### config.mk
export PLATFORM = asap7
export DESIGN_NAME = router_out_arbiter
export DESIGN_NICKNAME = d
export VERILOG_FILES = /design/src/rtl/router_out_arbiter.sv
export SDC_FILE = /design/constraint.sdc
export NUM_CORES = 1
export LEC_CHECK = 0
export ABC_CLOCK_PERIOD_IN_PS = 360
export BUFFER_PORTS_ARGS = -buffer_cell BUFx2_ASAP7_75t_R
export CORE_AREA = 1 1 10.5 10.7
export CORNER = TC
export CTS_BUF_LIST = BUFx2_ASAP7_75t_R
export DETAILED_ROUTE_END_ITERATION = 6
export DIE_AREA = 0 0 11.5 11.7
export SYNTH_ARGS = -nofsm -noshare
export SYNTH_HDL_FRONTEND = slang
export SYNTH_SLANG_ARGS = --single-unit
export TNS_END_PERCENT = 10
### constraint.sdc
# times in ps, capacitances in fF
create_clock -name clk_i -period 360 [get_ports clk_i]
set_input_delay 36 -clock clk_i [delete_from_list [all_inputs] [get_ports clk_i]]
set_output_delay 36 -clock clk_i [all_outputs]
set_load 0.5 [all_outputs]
### src/rtl/router_out_arbiter.sv
// Wormhole output-port arbiter: round-robin lock per packet with credit flow control.
// Define ROUTER_ARB_WATCHDOG_EN to build in the stall watchdog that breaks stuck locks.
module router_out_arbiter #(
  parameter int NREQ    = 5,
  parameter int CREDITS = 4,
  parameter int TIMEOUT = 16
) (
  input  logic                         clk_i,
  input  logic                         rst_i,
  input  logic [NREQ-1:0]              req_i,
  input  logic [NREQ-1:0]              tail_i,
  input  logic                         credit_i,
  output logic [NREQ-1:0]              gnt_o,
  output logic                         fire_o,
  output logic [$clog2(CREDITS+1)-1:0] credits_o,
  output logic                         busy_o,
  output logic                         wdog_o
);
  localparam int IW = (NREQ > 1) ? $clog2(NREQ) : 1;
  localparam int CW = $clog2(CREDITS+1);

  typedef enum logic {IDLE = 1'b0, LOCKED = 1'b1} state_t;

  state_t          state_q, state_d;
  logic [IW-1:0]   owner_q, owner_d;
  logic [IW-1:0]   ptr_q, ptr_d;
  logic [CW-1:0]   credits_q, credits_d;
  logic [IW-1:0]   pick_idx;
  logic            pick_found;
  logic            fire;
  int              idx;

  function automatic logic [IW-1:0] inc_wrap(input logic [IW-1:0] v);
    return (int'(v) == NREQ-1) ? '0 : IW'(v + 1'b1);
  endfunction

  // Scan downward so the lowest offset from the pointer is the one that sticks.
  always_comb begin
    pick_idx   = '0;
    pick_found = 1'b0;
    idx        = 0;
    for (int i = NREQ-1; i >= 0; i--) begin
      idx = (int'(ptr_q) + i) % NREQ;
      if (req_i[idx]) begin
        pick_idx   = IW'(idx);
        pick_found = 1'b1;
      end
    end
  end

  assign fire = (state_q == LOCKED) && req_i[owner_q] && (credits_q != '0) && !rst_i;

`ifdef ROUTER_ARB_WATCHDOG_EN
  localparam int SW = $clog2(TIMEOUT+1);
  logic [SW-1:0] stall_q, stall_d;
  logic          wdog_q, wdog_d;
`endif

  always_comb begin
    state_d   = state_q;
    owner_d   = owner_q;
    ptr_d     = ptr_q;
    credits_d = credits_q;
`ifdef ROUTER_ARB_WATCHDOG_EN
    stall_d   = '0;
    wdog_d    = wdog_q;
`endif
    if (fire && !credit_i)
      credits_d = credits_q - 1'b1;
    else if (credit_i && !fire && (credits_q != CW'(CREDITS)))
      credits_d = credits_q + 1'b1;

    case (state_q)
      IDLE: begin
        if (pick_found) begin
          owner_d = pick_idx;
          state_d = LOCKED;
        end
      end
      LOCKED: begin
        if (fire && tail_i[owner_q]) begin
          state_d = IDLE;
          ptr_d   = inc_wrap(owner_q);
        end
`ifdef ROUTER_ARB_WATCHDOG_EN
        else if (!fire) begin
          if (stall_q == SW'(TIMEOUT-1)) begin
            state_d = IDLE;
            ptr_d   = inc_wrap(owner_q);
            wdog_d  = 1'b1;
          end else begin
            stall_d = stall_q + 1'b1;
          end
        end
`endif
      end
      default: state_d = IDLE;
    endcase
  end

  always_ff @(posedge clk_i) begin
    if (rst_i) begin
      state_q   <= IDLE;
      owner_q   <= '0;
      ptr_q     <= '0;
      credits_q <= CW'(CREDITS);
`ifdef ROUTER_ARB_WATCHDOG_EN
      stall_q   <= '0;
      wdog_q    <= 1'b0;
`endif
    end else begin
      state_q   <= state_d;
      owner_q   <= owner_d;
      ptr_q     <= ptr_d;
      credits_q <= credits_d;
`ifdef ROUTER_ARB_WATCHDOG_EN
      stall_q   <= stall_d;
      wdog_q    <= wdog_d;
`endif
    end
  end

  // Outputs are masked while rst_i is high so a mid-packet reset never shows a grant or fire.
  always_comb begin
    gnt_o = '0;
    if ((state_q == LOCKED) && !rst_i) gnt_o[owner_q] = 1'b1;
  end

  assign fire_o    = fire;
  assign credits_o = rst_i ? CW'(CREDITS) : credits_q;
  assign busy_o    = (state_q == LOCKED) && !rst_i;
`ifdef ROUTER_ARB_WATCHDOG_EN
  assign wdog_o    = wdog_q && !rst_i;
`else
  assign wdog_o    = 1'b0;
`endif

endmodule

### asap7_excerpts/config.mk
# Excerpt of asap7/config.mk
# A value set with ?= is a default, which the design's own settings replace.
export DONT_USE_CELLS          = *x1p*_ASAP7* *xp*_ASAP7*
export DONT_USE_CELLS          += SDF* ICG*
export PLACE_DENSITY ?= 0.60
export MIN_ROUTING_LAYER       ?= M2
export MIN_CLK_ROUTING_LAYER   ?= M4
export MAX_ROUTING_LAYER       ?= M7
### asap7_excerpts/tech.lef
# Excerpt of asap7/lef/asap7_tech_1x_201209.lef
LAYER M1
  TYPE ROUTING ;
  DIRECTION VERTICAL ;
  PITCH 0.036 ;
  WIDTH 0.018 ;
END M1
LAYER M2
  TYPE ROUTING ;
  DIRECTION HORIZONTAL ;
  WIDTH 0.018 ;
  PITCH 0.045 0.036 ;
END M2
LAYER M3
  TYPE ROUTING ;
  DIRECTION VERTICAL ;
  PITCH 0.036 ;
  WIDTH 0.018 ;
END M3
LAYER M4
  TYPE ROUTING ;
  DIRECTION HORIZONTAL ;
  PITCH 0.048 ;
  WIDTH 0.024 ;
END M4
LAYER M5
  TYPE ROUTING ;
  DIRECTION VERTICAL ;
  PITCH 0.048 ;
  WIDTH 0.024 ;
END M5
LAYER M6
  TYPE ROUTING ;
  DIRECTION HORIZONTAL ;
  PITCH 0.064 ;
  WIDTH 0.032 ;
END M6
LAYER M7
  TYPE ROUTING ;
  DIRECTION VERTICAL ;
  PITCH 0.064 ;
  WIDTH 0.032 ;
  TYPE ROUTING ;
  DIRECTION VERTICAL ;
END M7
# Excerpt of asap7/lef/asap7sc7p5t_28_R_1x_220121a.lef
SITE asap7sc7p5t
  CLASS CORE ;
  SIZE 0.054 BY 0.270 ;
END asap7sc7p5t
### asap7_excerpts/setRC.tcl
# Excerpt of asap7/setRC.tcl
# Resistance in kohm and capacitance in fF, per um of wire. Final timing uses extracted values instead.
set_layer_rc -layer M2 -resistance 4.62311E-02 -capacitance 1.84542E-01
set_layer_rc -layer M3 -resistance 3.63251E-02 -capacitance 1.53955E-01
set_layer_rc -layer M4 -resistance 2.03083E-02 -capacitance 1.89434E-01
set_layer_rc -layer M5 -resistance 1.93005E-02 -capacitance 1.71593E-01
set_layer_rc -layer M6 -resistance 1.18619E-02 -capacitance 1.76146E-01
set_layer_rc -layer M7 -resistance 1.25311E-02 -capacitance 1.47030E-01
set_wire_rc -signal -resistance 3.23151E-02 -capacitance 1.73323E-01
set_wire_rc -clock -resistance 5.13971E-02 -capacitance 1.44549E-01
### asap7_excerpts/cells.lib
/* Excerpt of the cell library that the flow read, with its values unchanged. It holds, for a
   selection of cell families, the type with the most instances after synthesis (run 1). It also
   covers part of the worst setup path after layout (run 1). Delay tables are given for some arcs of
   that path. Units and nominal conditions, the same in each file, are given once. Everything else
   is left out. */
/* asap7/lib/NLDM/asap7sc7p5t_AO_RVT_TT_nldm_211120.lib.gz */
library (asap7sc7p5t_AO_RVT_TT_nldm_211120) {
  delay_model : table_lookup;
  capacitive_load_unit (1,ff);
  leakage_power_unit : "1pW";
  time_unit : "1ps";
  voltage_unit : "1V";
  nom_temperature : 25;
  nom_voltage : 0.7;
  operating_conditions (PVT_0P7V_25C) {
    process : 1;
    temperature : 25;
    voltage : 0.7;
  }
  cell (AO21x1_ASAP7_75t_R) {
    area : 0.08748;
    leakage_power () {
      value : 121.333;
    }
    pin (Y) {
      direction : output;
      function : "(A1 * A2) + (B)";
    }
    pin (A1) {
      direction : input;
      capacitance : 0.556025;
      rise_capacitance : 0.556025;
      fall_capacitance : 0.547479;
    }
    pin (A2) {
      direction : input;
      capacitance : 0.57002;
      rise_capacitance : 0.57002;
      fall_capacitance : 0.56961;
    }
    pin (B) {
      direction : input;
      capacitance : 0.570737;
      rise_capacitance : 0.56451;
      fall_capacitance : 0.570737;
    }
  }
}
/* asap7/lib/NLDM/asap7sc7p5t_INVBUF_RVT_TT_nldm_220122.lib.gz */
library (asap7sc7p5t_INVBUF_RVT_TT_nldm_211120) {
  lu_table_template (delay_template_7x7_x1) {
    variable_1 : input_net_transition;
    variable_2 : total_output_net_capacitance;
  }
  cell (BUFx3_ASAP7_75t_R) {
    area : 0.08748;
    pin (Y) {
      direction : output;
      function : "A";
      timing () {
        related_pin : "A";
        timing_sense : positive_unate;
        timing_type : combinational;
        cell_fall (delay_template_7x7_x1) {
          index_1 ("5, 10, 20, 40, 80, 160, 320");
          index_2 ("1.44, 2.88, 5.76, 11.52, 23.04, 46.08, 92.16");
          values ( \
            "16.6395, 18.8667, 22.6254, 29.2754, 41.9648, 67.0208, 116.975", \
            "18.3329, 20.5664, 24.3236, 30.9962, 43.6936, 68.7655, 118.733", \
            "22.0225, 24.2364, 27.9728, 34.4761, 47.1618, 72.2073, 122.171", \
            "28.2286, 30.5576, 34.4179, 41.1153, 53.6814, 78.6843, 128.637", \
            "36.802, 39.3076, 43.3931, 50.3196, 63.009, 88.0221, 137.98", \
            "48.5232, 51.374, 55.7983, 62.9923, 75.8811, 100.929, 150.946", \
            "64.3952, 67.6884, 72.6856, 80.5673, 93.6845, 118.575, 168.232" \
          );
        }
      }
    }
    pin (A) {
      direction : input;
      capacitance : 0.62959;
      rise_capacitance : 0.62959;
      fall_capacitance : 0.629566;
    }
  }
  cell (INVx1_ASAP7_75t_R) {
    area : 0.04374;
    leakage_power () {
      value : 51.1588;
    }
    pin (Y) {
      direction : output;
      function : "!A";
    }
    pin (A) {
      direction : input;
      capacitance : 0.619928;
      rise_capacitance : 0.619928;
      fall_capacitance : 0.619647;
    }
  }
}
/* asap7/lib/NLDM/asap7sc7p5t_OA_RVT_TT_nldm_211120.lib.gz */
library (asap7sc7p5t_OA_RVT_TT_nldm_211120) {
  lu_table_template (delay_template_7x7_x1) {
    variable_1 : input_net_transition;
    variable_2 : total_output_net_capacitance;
  }
  cell (OA211x2_ASAP7_75t_R) {
    area : 0.11664;
    leakage_power () {
      value : 158.446;
    }
    pin (Y) {
      direction : output;
      function : "(A1 * B * C) + (A2 * B * C)";
    }
    pin (A1) {
      direction : input;
      capacitance : 0.488092;
      rise_capacitance : 0.483123;
      fall_capacitance : 0.488092;
    }
    pin (A2) {
      direction : input;
      capacitance : 0.516908;
      rise_capacitance : 0.516651;
      fall_capacitance : 0.516908;
    }
    pin (B) {
      direction : input;
      capacitance : 0.393812;
      rise_capacitance : 0.393812;
      fall_capacitance : 0.387549;
    }
    pin (C) {
      direction : input;
      capacitance : 0.404454;
      rise_capacitance : 0.404454;
      fall_capacitance : 0.395856;
    }
  }
  cell (OAI21x1_ASAP7_75t_R) {
    area : 0.11664;
    pin (Y) {
      direction : output;
      function : "(!A1 * !A2) + (!B)";
      timing () {
        related_pin : "A2";
        timing_sense : negative_unate;
        timing_type : combinational;
        cell_rise (delay_template_7x7_x1) {
          index_1 ("5, 10, 20, 40, 80, 160, 320");
          index_2 ("0.72, 1.44, 2.88, 5.76, 11.52, 23.04, 46.08");
          values ( \
            "10.3322, 13.1683, 18.7966, 29.9517, 52.2451, 96.7766, 185.788", \
            "11.6909, 14.5349, 20.1832, 31.3675, 53.6559, 98.1501, 187.188", \
            "14.1583, 17.2087, 22.8561, 34.0502, 56.3046, 100.952, 189.98", \
            "17.7709, 21.4119, 27.9083, 39.3948, 61.8334, 106.403, 195.057", \
            "22.9054, 27.3503, 35.5232, 49.1045, 72.5953, 117.166, 206.036", \
            "29.9966, 36.0839, 46.4939, 63.1631, 91.4179, 138.746, 228.205", \
            "40.5997, 48.6266, 61.9226, 83.4973, 119.041, 175.968, 270.975" \
          );
        }
      }
    }
    pin (A1) {
      direction : input;
      capacitance : 1.1124;
      rise_capacitance : 1.1124;
      fall_capacitance : 1.09705;
    }
    pin (A2) {
      direction : input;
      capacitance : 0.952497;
      rise_capacitance : 0.952497;
      fall_capacitance : 0.952422;
    }
    pin (B) {
      direction : input;
      capacitance : 1.25069;
      rise_capacitance : 1.24855;
      fall_capacitance : 1.25069;
    }
  }
}
/* asap7/lib/NLDM/asap7sc7p5t_SEQ_RVT_TT_nldm_220123.lib */
library (asap7sc7p5t_SEQ_RVT_TT_nldm_220123) {
  lu_table_template (delay_template_7x7) {
    variable_1 : input_net_transition;
    variable_2 : total_output_net_capacitance;
  }
  cell (DFFHQNx2_ASAP7_75t_R) {
    area : 0.30618;
    pin (QN) {
      direction : output;
      function : "IQN";
      timing () {
        related_pin : "CLK";
        timing_sense : non_unate;
        timing_type : rising_edge;
        cell_rise (delay_template_7x7) {
          index_1 ("5, 10, 20, 40, 80, 160, 320");
          index_2 ("1.44, 2.88, 5.76, 11.52, 23.04, 46.08, 92.16");
          values ( \
            "54.122, 59.7977, 68.7304, 83.0843, 107.644, 153.85, 244.986", \
            "55.8866, 61.5686, 70.4949, 84.8516, 109.411, 155.613, 246.751", \
            "59.1158, 64.8046, 73.7333, 88.09, 112.649, 158.848, 249.989", \
            "64.5483, 70.2242, 79.159, 93.5136, 118.073, 164.279, 255.417", \
            "72.0655, 77.7574, 86.6916, 101.045, 125.598, 171.812, 262.94", \
            "82.2183, 87.9174, 96.8576, 111.216, 135.762, 181.984, 273.118", \
            "95.6034, 101.281, 110.219, 124.579, 149.152, 195.349, 286.593" \
          );
        }
      }
    }
    pin (CLK) {
      direction : input;
      capacitance : 0.474859;
      rise_capacitance : 0.474859;
      fall_capacitance : 0.474516;
    }
    pin (D) {
      direction : input;
      capacitance : 0.559029;
      rise_capacitance : 0.559029;
      fall_capacitance : 0.555874;
    }
    ff (IQN,IQNN) {
      clocked_on : "CLK";
      next_state : "!D";
    }
  }
}
/* asap7/lib/NLDM/asap7sc7p5t_SIMPLE_RVT_TT_nldm_211120.lib.gz */
library (asap7sc7p5t_SIMPLE_RVT_TT_nldm_211120) {
  cell (AND2x2_ASAP7_75t_R) {
    area : 0.08748;
    leakage_power () {
      value : 149.786;
    }
    pin (Y) {
      direction : output;
      function : "(A * B)";
    }
    pin (A) {
      direction : input;
      capacitance : 0.483326;
      rise_capacitance : 0.483326;
      fall_capacitance : 0.470103;
    }
    pin (B) {
      direction : input;
      capacitance : 0.526322;
      rise_capacitance : 0.526025;
      fall_capacitance : 0.526322;
    }
  }
  cell (NAND2x1_ASAP7_75t_R) {
    area : 0.08748;
    leakage_power () {
      value : 91.2355;
    }
    pin (Y) {
      direction : output;
      function : "(!A) + (!B)";
    }
    pin (A) {
      direction : input;
      capacitance : 0.990183;
      rise_capacitance : 0.990183;
      fall_capacitance : 0.953971;
    }
    pin (B) {
      direction : input;
      capacitance : 0.990331;
      rise_capacitance : 0.988843;
      fall_capacitance : 0.990331;
    }
  }
}
Cells and area after synthesis (run 1), for the excerpt's cell types
instances and area
  library cell                   count  area of all instances (sq um)
  AO21x1                         21     1.837
  AND2x2                         16     1.400
  INVx1                          15     0.656
  NAND2x1                        13     1.137
  OA211x2                        12     1.400
  BUFx3                          6      0.525
  OAI21x1                        4      0.467
  types not in the excerpt (29)  113    14.420
  all cells                      200    21.841

Cell delays on the worst setup path of the routed design (run 1)
With extracted wires. A load is pins plus wire; the timer also models wire resistance, so a delay can differ from the table's value at that load.

launch
  path kind = reg2reg
  clock arrival at the launching flip-flop = 40.4 ps

arcs
  library cell  pins       edges         wire delay to the input (ps)  input slew (ps)  fanout  output load (fF)  arc delay (ps)
  DFFHQNx2      CLK -> QN  rise -> rise  0.0                           21.5             8       5.25              72.4
  INVx2         A -> Y     rise -> fall  0.4                           40.2             12      7.48              26.8
  BUFx3         A -> Y     fall -> fall  1.3                           35.1             9       6.58              33.5
  AO21x1        A1 -> Y    fall -> fall  0.1                           20.6             2       1.24              26.8
  AO21x1        A2 -> Y    fall -> fall  0.1                           13.4             1       0.67              21.1
  OA21x2        A2 -> Y    fall -> fall  0.0                           9.5              4       3.05              28.7
  OR4x1         B -> Y     fall -> fall  0.1                           17.0             1       1.13              39.1
  OAI21x1       A2 -> Y    fall -> rise  0.1                           16.9             7       5.44              31.7
  OR3x1         C -> Y     rise -> rise  0.3                           57.6             1       0.61              25.8
  AND3x2        B -> Y     rise -> rise  0.0                           9.8              1       0.60              26.5

at the end point
  data arrival time = 375.3 ps
  data required time = 389.9 ps
  slack = 14.5 ps

==> impl_metrics.yaml, run 1 <==
run_status:
  outcome: "completed"
setup_path:
  start_kind: "register"
  reg2reg_depth: 9
  reg2reg_from: "ptr_q[1]"
  rr_endpoint: "owner_q[1]"
  r2r_setup_slack_ps: 15
  critical_path_class: "reg -> reg"
  cp-end-kind: "register"
  cp.arrival_ps: 375
  startpoint: "ptr_q[1]"
  crit_fanout: 12
  worstPathRequired_ps: 390
floorplanning:
  coreArea_sq_um: 89.3
  die_x_um: 11.5
  ios: 24
  rows: 35
  dieHeight_um: 11.7
  initial_core_util_pct: 24.5
  dieArea_sq_um: 135
drt:
  ant_nets: 0
  via_count: 1812
  drt_wl_total_um: 467
  drtIter0Drc: 40
  drc: 0
  viasPerCell: 6.18
  dr.pass1.iters: 2
  wl_per_cell_um: 1.59
synth:
  ys_warn_count: 1
  synthArstFlopShare_pct: 0
  synth_area_per_cell_sq_um: 0.109
  ys_ff_latch: 10
  postSynthCellCount: 200
  ys_types: 36
  yosys_most_used_dff: "DFFHQNx1"
  seq_area_frac_synth_pct: 13.4
  synthesis.area_sq_um: 21.8
  synth_nets: 213
finish:
  regArea_sq_um: 2.93
  fill_cells: 421
  most-common-layout-cells: "BUFx2, AO21x1, AND2x2"
  fin_nets: 237
  syn2layout_area_growth_pct: 15.7
  final_common_cell: "BUFx2"
  stdcell_count: 293
  layout-drive-gt1-share_pct: 45.3
  antennaDiodeCount: 0
  multi_input_area_sq_um: 16.1
cts:
  clockBufferDepth: 2
  numClockSinks: 10
  insertion_delay_ps: 41
  cts_root_buf: "BUFx2"
  cts_setup_buffers: 0
  cts.clk_slew.worst_paths_ps: 22
  cts-buffers-inserted: 3
  cts_max_level: 1
  cts_tree: "built"
job:
  cap_violations: 0
timing:
  relSlewSlack_pct: 76.7
  clock_skew_ps: 2.63
  layout_setup_ws_ps: 14.5
  rsz0062_at_grt: "no"
  finalCritPeriodShare_pct: 96.0
  setup_viol: 0
  hold_violations: 0
  max_freq_mhz: 2890
  maxSlewViolCount: 0
  fin_setup_tns_ps: 0
  worst_pin_slew_ps: 74.6
  fin_crit_ps: 345
power:
  peakVddDrop_mv: 1.51
  power_per_cell_area_nw_per_um2: 6830
  leakagePower_uw: 0.0233
min_path:
  hp-class: "in -> reg"
  hold_end: "credits_q[0]"
  hold_path_startpoint: "rst_i"
  hold_depth: 2
placement:
  port_buffers: 22
  hpwl_um: 375
  place_ws_ps: 3.26
  gp_congestion: 0.572
  dp_cells: 289
global_route:
  grt_usage_pct: 4.14
  gr-total-overflow: 0
  grt_max_degree: 19
  grt_pass1_wl_um: 751
  grt_pass1_vias: 1634
## flip-flops by register name, indices dropped and copies added (netlist names)
signal	cells
ptr_q	3
owner_q	3
credits_q	3
state_q	1
## repair_timing
action | 4_1_cts | 5_1_grt
hold buffers | 0 | 0
endpoints found under the setup margin | 0 | 2
resized for setup | 0 | 1
## metal layers
layer	wire, um	part of all wire [%]	track usage [%]	up-vias
M7	0	0	0	-
M6	0	0	0	0
M5	11	2.4	0.805	0
M4	32	6.9	1.09	13
M3	217	46	7.84	78
M2	205	44	10.4	963
M1	-	-	-	758
## critical path, cell delays in order, from the launching register on
cell	delay, ps
DFFHQNx2	72
INVx2	27
BUFx3	33
AO21x1	27
AO21x1	21
OA21x2	29
OR4x1	39
OAI21x1	32
OR3x1	26
AND3x2	27
## cells in the mapped netlist, types with 3 or more instances
master    instances  area share [%]
AO21x1           21             8.4
AND2x2           16             6.4
INVx1            15             3.0
NAND2x1          13             5.2
OA211x2          12             6.4
AND3x1           11             4.4
OR3x1            11             4.4
DFFHQNx1         10              13
OA21x2           10             4.7
NOR2x1            9             3.6
AND4x1            7             3.3
BUFx2             7             2.3
XNOR2x2           7             5.1
BUFx3             6             2.4
OR4x1             6             2.8
OAI21x1           4             2.1
OR2x2             4             1.6
AOI211x1          3             2.4
AOI21x1           3             1.6
OA22x2            3             2.0
## worst max path at each step
stage,endpoint,slack [ps]
after floorplan,owner_q[1],21
after global placement,owner_q[1],9
after detailed placement,owner_q[1],3
after CTS,owner_q[1],7
after global routing,owner_q[1],4
final,owner_q[1],15
## power breakdown
group,total (uW),switching (uW),internal (uW),leakage [uW]
clock,21.9,12.7,9.23,0.000256
sequential,45.2,6.05,39.2,0.00227
combinational,105,49.4,56.0,0.0208
total,173,68.1,104,0.0233
## final cells by class
type                    instances  area share (%)
clock buffers                   3           0.866
clock inverters                 1           0.231
inverters                      18            3.69
multi-input cells             154            63.7
flip-flops and latches         10            11.6
well taps                      70            8.08
tie cells                       1           0.173
repair buffers                 36            11.7
## per-stage QoR
| stage | hold WS, ps | instance area, sq um | util, % | total power (uW) |
|---|---|---|---|---|
| 6_report | 15.2 | 25.3 | 28.3 | 173 |
| 3_5_place_dp | 62.7 | 25.0 | 28.0 | 151 |
| 3_3_place_gp | 62.1 | 25.0 | 28.0 | 152 |
| 2_1_floorplan | 58.5 | 21.8 | - | 138 |
| 5_1_grt | 15.9 | 25.3 | 28.3 | 179 |
| 4_1_cts | 15.2 | 25.3 | 28.3 | 172 |
## kinds of logic after synthesis
logic type	synth area share (%)
AO/OA/AOI/OAI	33.0
XOR/XNOR	5.87
adder cells (fa/ha/maj)	1.20
buffers and inverters	12.8
flip-flops	13.4
other	0.200
AND/OR/NAND/NOR	33.6
Note: power is estimated with default switching activity, not from simulation.
==> run 2: changes to the inputs <==
--- a/config.mk
+++ b/config.mk
@@ -12,6 +12,7 @@
 export CTS_BUF_LIST = BUFx2_ASAP7_75t_R
 export DETAILED_ROUTE_END_ITERATION = 6
 export DIE_AREA = 0 0 11.5 11.7
+export GPL_TIMING_DRIVEN = 0
 export SYNTH_ARGS = -nofsm -noshare
 export SYNTH_HDL_FRONTEND = slang
 export SYNTH_SLANG_ARGS = --single-unit
==> run 2 against run 1 <==
Clock skew shrank 0.20 ps. Total power grew 2.0%. Sequential share of layout area shrank 0.36 points. Clock-buffer cell count is the same.
==> impl_metrics.yaml, run 2 (synthesis results as in run 1) <==
placement:
  gp_congestion: 0.543
  port_buffers: 19
  hpwl_um: 373
setup_path:
  reg2reg_from: "ptr_q[1]"
  cp-end-kind: "register"
  worstPathRequired_ps: 395
  startpoint: "ptr_q[1]"
  cp.arrival_ps: 388
  critical_path_class: "reg -> reg"
  start_kind: "register"
  crit_fanout: 10
floorplanning:
  die_x_um: 11.5
  dieArea_sq_um: 135
  ios: 24
  rows: 35
  dieHeight_um: 11.7
  initial_core_util_pct: 24.5
  coreArea_sq_um: 89.3
cts:
  cts-buffers-inserted: 3
  insertion_delay_ps: 40
  clockBufferDepth: 2
  numClockSinks: 10
  cts_max_level: 1
  cts_tree: "built"
  cts_root_buf: "BUFx2"
  cts.clk_slew.worst_paths_ps: 22
  hold_buffers: 0
finish:
  reg.largest.list: "credits_q x3, owner_q x3, ptr_q x3"
  antennaDiodeCount: 0
  layout-drive-gt1-share_pct: 46.7
  syn2layout_area_growth_pct: 18.8
  fin_nets: 241
  most-common-layout-cells: "BUFx2, AO21x1, AND2x2"
  final_common_cell: "BUFx2"
timing:
  relSlewSlack_pct: 81.2
  fin_crit_ps: 353
  hold_violations: 0
  rsz0062_at_grt: "yes"
  max_freq_mhz: 2830
  finalCritPeriodShare_pct: 98.1
  setup_viol: 0
  clock_skew_ps: 2.42
  fin_setup_tns_ps: 0
  maxSlewViolCount: 0
  worst_pin_slew_ps: 60.1
global_route:
  grt_max_degree: 11
  grt_pass1_wl_um: 790
  grt_pass1_vias: 1674
  grt_usage_pct: 4.34
  gr-total-overflow: 0
drt:
  wl_m2_um: 209
  wl_per_cell_um: 1.62
  top_layer: "M5"
  dr.pass1.iters: 4
  ant_nets: 0
  wl_m3_um: 225
  drt_wl_total_um: 481
  via_count: 1899
  drtIter0Drc: 39
  drc: 0
  dr_wl_m4_um: 34
  viasPerCell: 6.39
min_path:
  hold_path_startpoint: "rst_i"
  hp-class: "in -> reg"
power:
  total_power_uw: 176
  peakVddDrop_mv: 1.49
  power_per_cell_area_nw_per_um2: 6780
  leakagePower_uw: 0.0249
run_status:
  outcome: "completed"
job:
  cap_violations: 0
-- run 2: cell count changes in the layout (fill, tap and decap cells not counted), sizes merged --
cell	previous run	this run
BUF	39	43
-- run 2: worst paths after layout --
check	end	slack, ps	cells after the start
setup / recovery	state_q	7	11
hold / removal	credits_q[0]	17	2
setup reg to reg	state_q	7	11
hold reg to reg	credits_q[2]	79	2
-- run 2: final cells by class --
class                           instances  area, sq um
Fill cell                             445         63.4
Multi-Input combinational cell        154         16.2
Sequential cell                        10         2.92
Tap cell                               70         2.04
Buffer                                 17         1.84
Timing Repair Buffer                   23         1.74
Inverter                               18        0.933
Clock buffer                            3        0.219
Clock inverter                          1       0.0583
Tie cell                                1       0.0437
-- run 2: power breakdown --
group | internal (uW) | switching [uW] | leakage (uW)
Clock | 9.23 | 12.2 | 0.000256
Combinational | 59.1 | 52.3 | 0.0224
Sequential | 39.1 | 4.02 | 0.00222
-- run 2: layer usage --
metal / GRT usage [%] / up-vias
M7: 0 / -
M3: 8.21 / 101
M2: 11.0 / 1019
M4: 0.794 / 13
M1: - / 766
M6: 0 / 0
M5: 1.05 / 0
-- run 2: stage by stage --
stage / cell area (sq um) / util (%) / setup slack [ps] / hold slack, ps / std cells
final: 26.0 / 29.1 / 6.80 / 16.8 / 297
after global routing: 26.0 / 29.1 / -2.59 / 15.6 / 297
after CTS: 25.5 / 28.6 / 3.08 / 16.3 / 293
after detailed placement: 25.3 / 28.3 / 4.75 / 62.7 / 289
after global placement: 25.3 / 28.3 / 2.81 / 62.1 / 289
after floorplan: 21.8 / - / 20.8 / 58.5 / 200
-- run 2: repair_timing --
item	in CTS	in global routing
setup buffers	0	4
setup endpoints to repair	0	2
endpoints found under the hold margin	0	0
resized for setup	0	4
-- run 2: critical path, stage by stage (launching register included) --
cell	delay [ps]
DFFHQNx1	56
BUFx6f	24
INVx2	9
BUFx3	25
BUFx3	30
OA211x2	40
OA21x2	32
OR4x1	39
OAI21x1	32
BUFx3	27
OA21x2	22
NOR2x1	9
==> run 3: changes to the inputs <==
--- a/config.mk
+++ b/config.mk
@@ -5,13 +5,14 @@
 export SDC_FILE = /design/constraint.sdc
 export NUM_CORES = 1
 export LEC_CHECK = 0
+export ABC_AREA = 1
 export ABC_CLOCK_PERIOD_IN_PS = 360
 export BUFFER_PORTS_ARGS = -buffer_cell BUFx2_ASAP7_75t_R
-export CORE_AREA = 1 1 10.5 10.7
+export CORE_AREA = 1 1 10.6 10.8
 export CORNER = TC
 export CTS_BUF_LIST = BUFx2_ASAP7_75t_R
 export DETAILED_ROUTE_END_ITERATION = 6
-export DIE_AREA = 0 0 11.5 11.7
+export DIE_AREA = 0 0 11.6 11.8
 export GPL_TIMING_DRIVEN = 0
 export SYNTH_ARGS = -nofsm -noshare
 export SYNTH_HDL_FRONTEND = slang
==> run 3 against run 2 <==
Synthesized cell count is 2.0% higher. Combinational power hardly changed. Core utilization is 0.95 points lower. Sequential share of layout area is 0.069 points lower. Highest routed layer unchanged. Via count is 12% lower. Largest power group unchanged. Final cell count is 1.0% higher. Design area is 0.62% higher. First-iteration DRC count is 2.6% lower. Register-to-register slack better by 9 ps. Total power is 1.1% higher. Worst hold slack worse by 5.2 ps. Synthesized area is 2.0% higher.
==> impl_metrics.yaml, run 3 <==
cts:
  numClockSinks: 10
  hold_buffers: 0
  cts_root_buf: "BUFx2"
  clockBufferDepth: 2
  insertion_delay_ps: 41
  cts.repair.resized: 0
  cts_max_level: 1
  cts_tree: "built"
  cts-buffers-inserted: 3
  cts_setup_buffers: 0
  cts.clk_slew.worst_paths_ps: 22
drt:
  wl_per_cell_um: 1.43
  wl_m2_um: 194
  ant_nets: 0
  viasPerCell: 5.58
  via_count: 1673
  drc: 0
  dr_wl_m4_um: 41
  drtIter0Drc: 38
  dr.pass1.iters: 2
  drt_wl_total_um: 429
  wl_m3_um: 185
timing:
  relSlewSlack_pct: 79.3
  max_freq_mhz: 2900
  setup_viol: 0
  whs_ps: 11.7
  fin_crit_ps: 345
  hold_violations: 0
  rsz0062_at_grt: "no"
  maxSlewViolCount: 0
  fin_setup_tns_ps: 0
  clock_skew_ps: 2.40
  worst_pin_slew_ps: 66.2
  finalCritPeriodShare_pct: 95.7
synth:
  synth_comb_area_leader: "compound AO/OA/AOI/OAI gates"
  synthSimpleGateAreaFrac_pct: 34.6
  ys_types: 33
  yosys_most_used_dff: "DFFHQNx1"
  ys_top_cells_by_count: "OAI21x1, INVx1, NOR2x1"
  synth_area_leaders: "OAI21x1, DFFHQNx1, AOI21x1"
  postSynthCellCount: 204
  synthArstFlopShare_pct: 0
  synth_nets: 217
  synthAdderAreaFrac_pct: 0
  synth_most_common_cell: "OAI21x1"
  seq_area_frac_synth_pct: 13.1
  synth_top_cell_area_share_pct: 14.7
  synthesis.area_sq_um: 22.3
  synth_compound_area_share_pct: 35.0
  ys_warn_count: 1
  synth_top_cell_by_area: "OAI21x1"
  synth-xor-area-share_pct: 3.73
  ys_ff_latch: 10
  synth_area_per_cell_sq_um: 0.109
setup_path:
  cp-end-kind: "register"
  cp_top_family: "compound AO/OA/AOI/OAI gates"
  cpPeakStageDelay_ps: 61
  start_kind: "register"
  cp_common_cell: "AOI21x1"
  crit_fanout: 10
  crit_slowest_cell: "DFFHQNx1"
  startpoint: "ptr_q[1]"
  reg2reg_from: "ptr_q[1]"
  worstPathRequired_ps: 396
  critPathBufInv: 4
  cp.arrival_ps: 381
  critical_path_class: "reg -> reg"
  crit_chain: "BUFx12f -> INVx8 -> OAI21x1 -> INVx2 -> AO21x1 -> OAI21x1 -> AOI21x1 -> NOR3x1 -> AOI21x1 -> INVx2 -> NOR2x1 -> AOI21x1"
power:
  peakVddDrop_mv: 1.18
  leakagePower_uw: 0.0245
  power_per_cell_area_nw_per_um2: 6810
  total_power_uw: 178
placement:
  port_buffers: 20
  hpwl_um: 370
  dp_cells: 296
  gp_congestion: 0.546
global_route:
  gr-total-overflow: 0
  grt_usage_pct: 3.97
  grt_pass1_vias: 1538
  grt_pass1_wl_um: 717
  grt_max_degree: 11
floorplanning:
  dieHeight_um: 11.8
  coreArea_sq_um: 92.9
  dieArea_sq_um: 137
  rows: 36
  ios: 24
  die_x_um: 11.6
  initial_core_util_pct: 24.0
min_path:
  hold_path_startpoint: "rst_i"
  hp-class: "in -> reg"
job:
  cap_violations: 0
finish:
  fill_cells: 458
  layout-drive-gt1-share_pct: 28.9
  stdcell_count: 300
  most-common-layout-cells: "OAI21x1, INVx1, BUFx2"
  reg.largest.list: "credits_q x3, owner_q x3, ptr_q x3"
  fin_nets: 242
  syn2layout_area_growth_pct: 17.2
  final_common_cell: "OAI21x1"
  antennaDiodeCount: 0
run_status:
  outcome: "completed"
-- run 3: cell count changes after synthesis, moves of 10 or more --
cell,change
AO21x1,-10
AOI21x1,+18
INVx1,+12
NOR2x1,+15
OA211x2,-12
OAI21x1,+24
OR3x1,-11
-- run 3: logic make-up after synthesis --
group           Yosys count
compound gates           69
xor+xnor                  5
buf+inv                  41
flops                    10
other cells               1
simple gates             78
-- run 3: area by class of cell --
class | instances | area, sq um | share of cell area (%)
multi-input combinational | 152 | 16.3 | 62.6
sequential | 10 | 2.92 | 11.2
tap | 72 | 2.10 | 8.04
inverter | 32 | 1.62 | 6.20
timing repair buffer | 20 | 1.46 | 5.58
buffer | 9 | 1.36 | 5.19
clock buffer | 3 | 0.219 | 0.838
clock inverter | 1 | 0.0583 | 0.223
tie | 1 | 0.0437 | 0.168
-- run 3: worst register-to-register path, delay by kind of cell, from the launching register on --
kind,cells,stage delay [ps]
AOI/OAI and AO/OA,6,151
DFF,1,61
and+or+nand+nor,2,44
buffers and inverters,4,84
-- run 3: report_power, final --
part           internal, uW  switching [uW]
Combinational          45.3            65.4
Clock                  9.23            12.7
Sequential             40.4            4.99
Total                  94.9            83.0
-- run 3: layer usage --
metal | global-route usage (%) | share of wire (%) | vias to the layer above
M7 | 0 | 0 | -
M6 | 0 | 0 | 0
M5 | 0.950 | 1.9 | 0
M4 | 1.37 | 9.6 | 10
M3 | 7.12 | 43 | 67
M2 | 9.98 | 45 | 893
M1 | - | - | 703
-- run 3: worst paths after layout --
check	endpoint	slack [ps]	cells after the start
max	owner_q[1]	15	12
max reg2reg	owner_q[1]	15	12
min	state_q	12	2
min reg2reg	credits_q[2]	83	3
-- run 3: stage by stage --
| step | area [sq um] | setup WS [ps] | util (%) |
|---|---|---|---|
| 3_3_place_gp | 25.8 | 18.9 | 27.8 |
| 2_1_floorplan | 22.3 | 45.2 | - |
| 6_report | 26.1 | 15.5 | 28.1 |
| 4_1_cts | 26.1 | 19.6 | 28.1 |
| 5_1_grt | 26.1 | 1.53 | 28.1 |
| 3_5_place_dp | 25.8 | 19.5 | 27.8 |
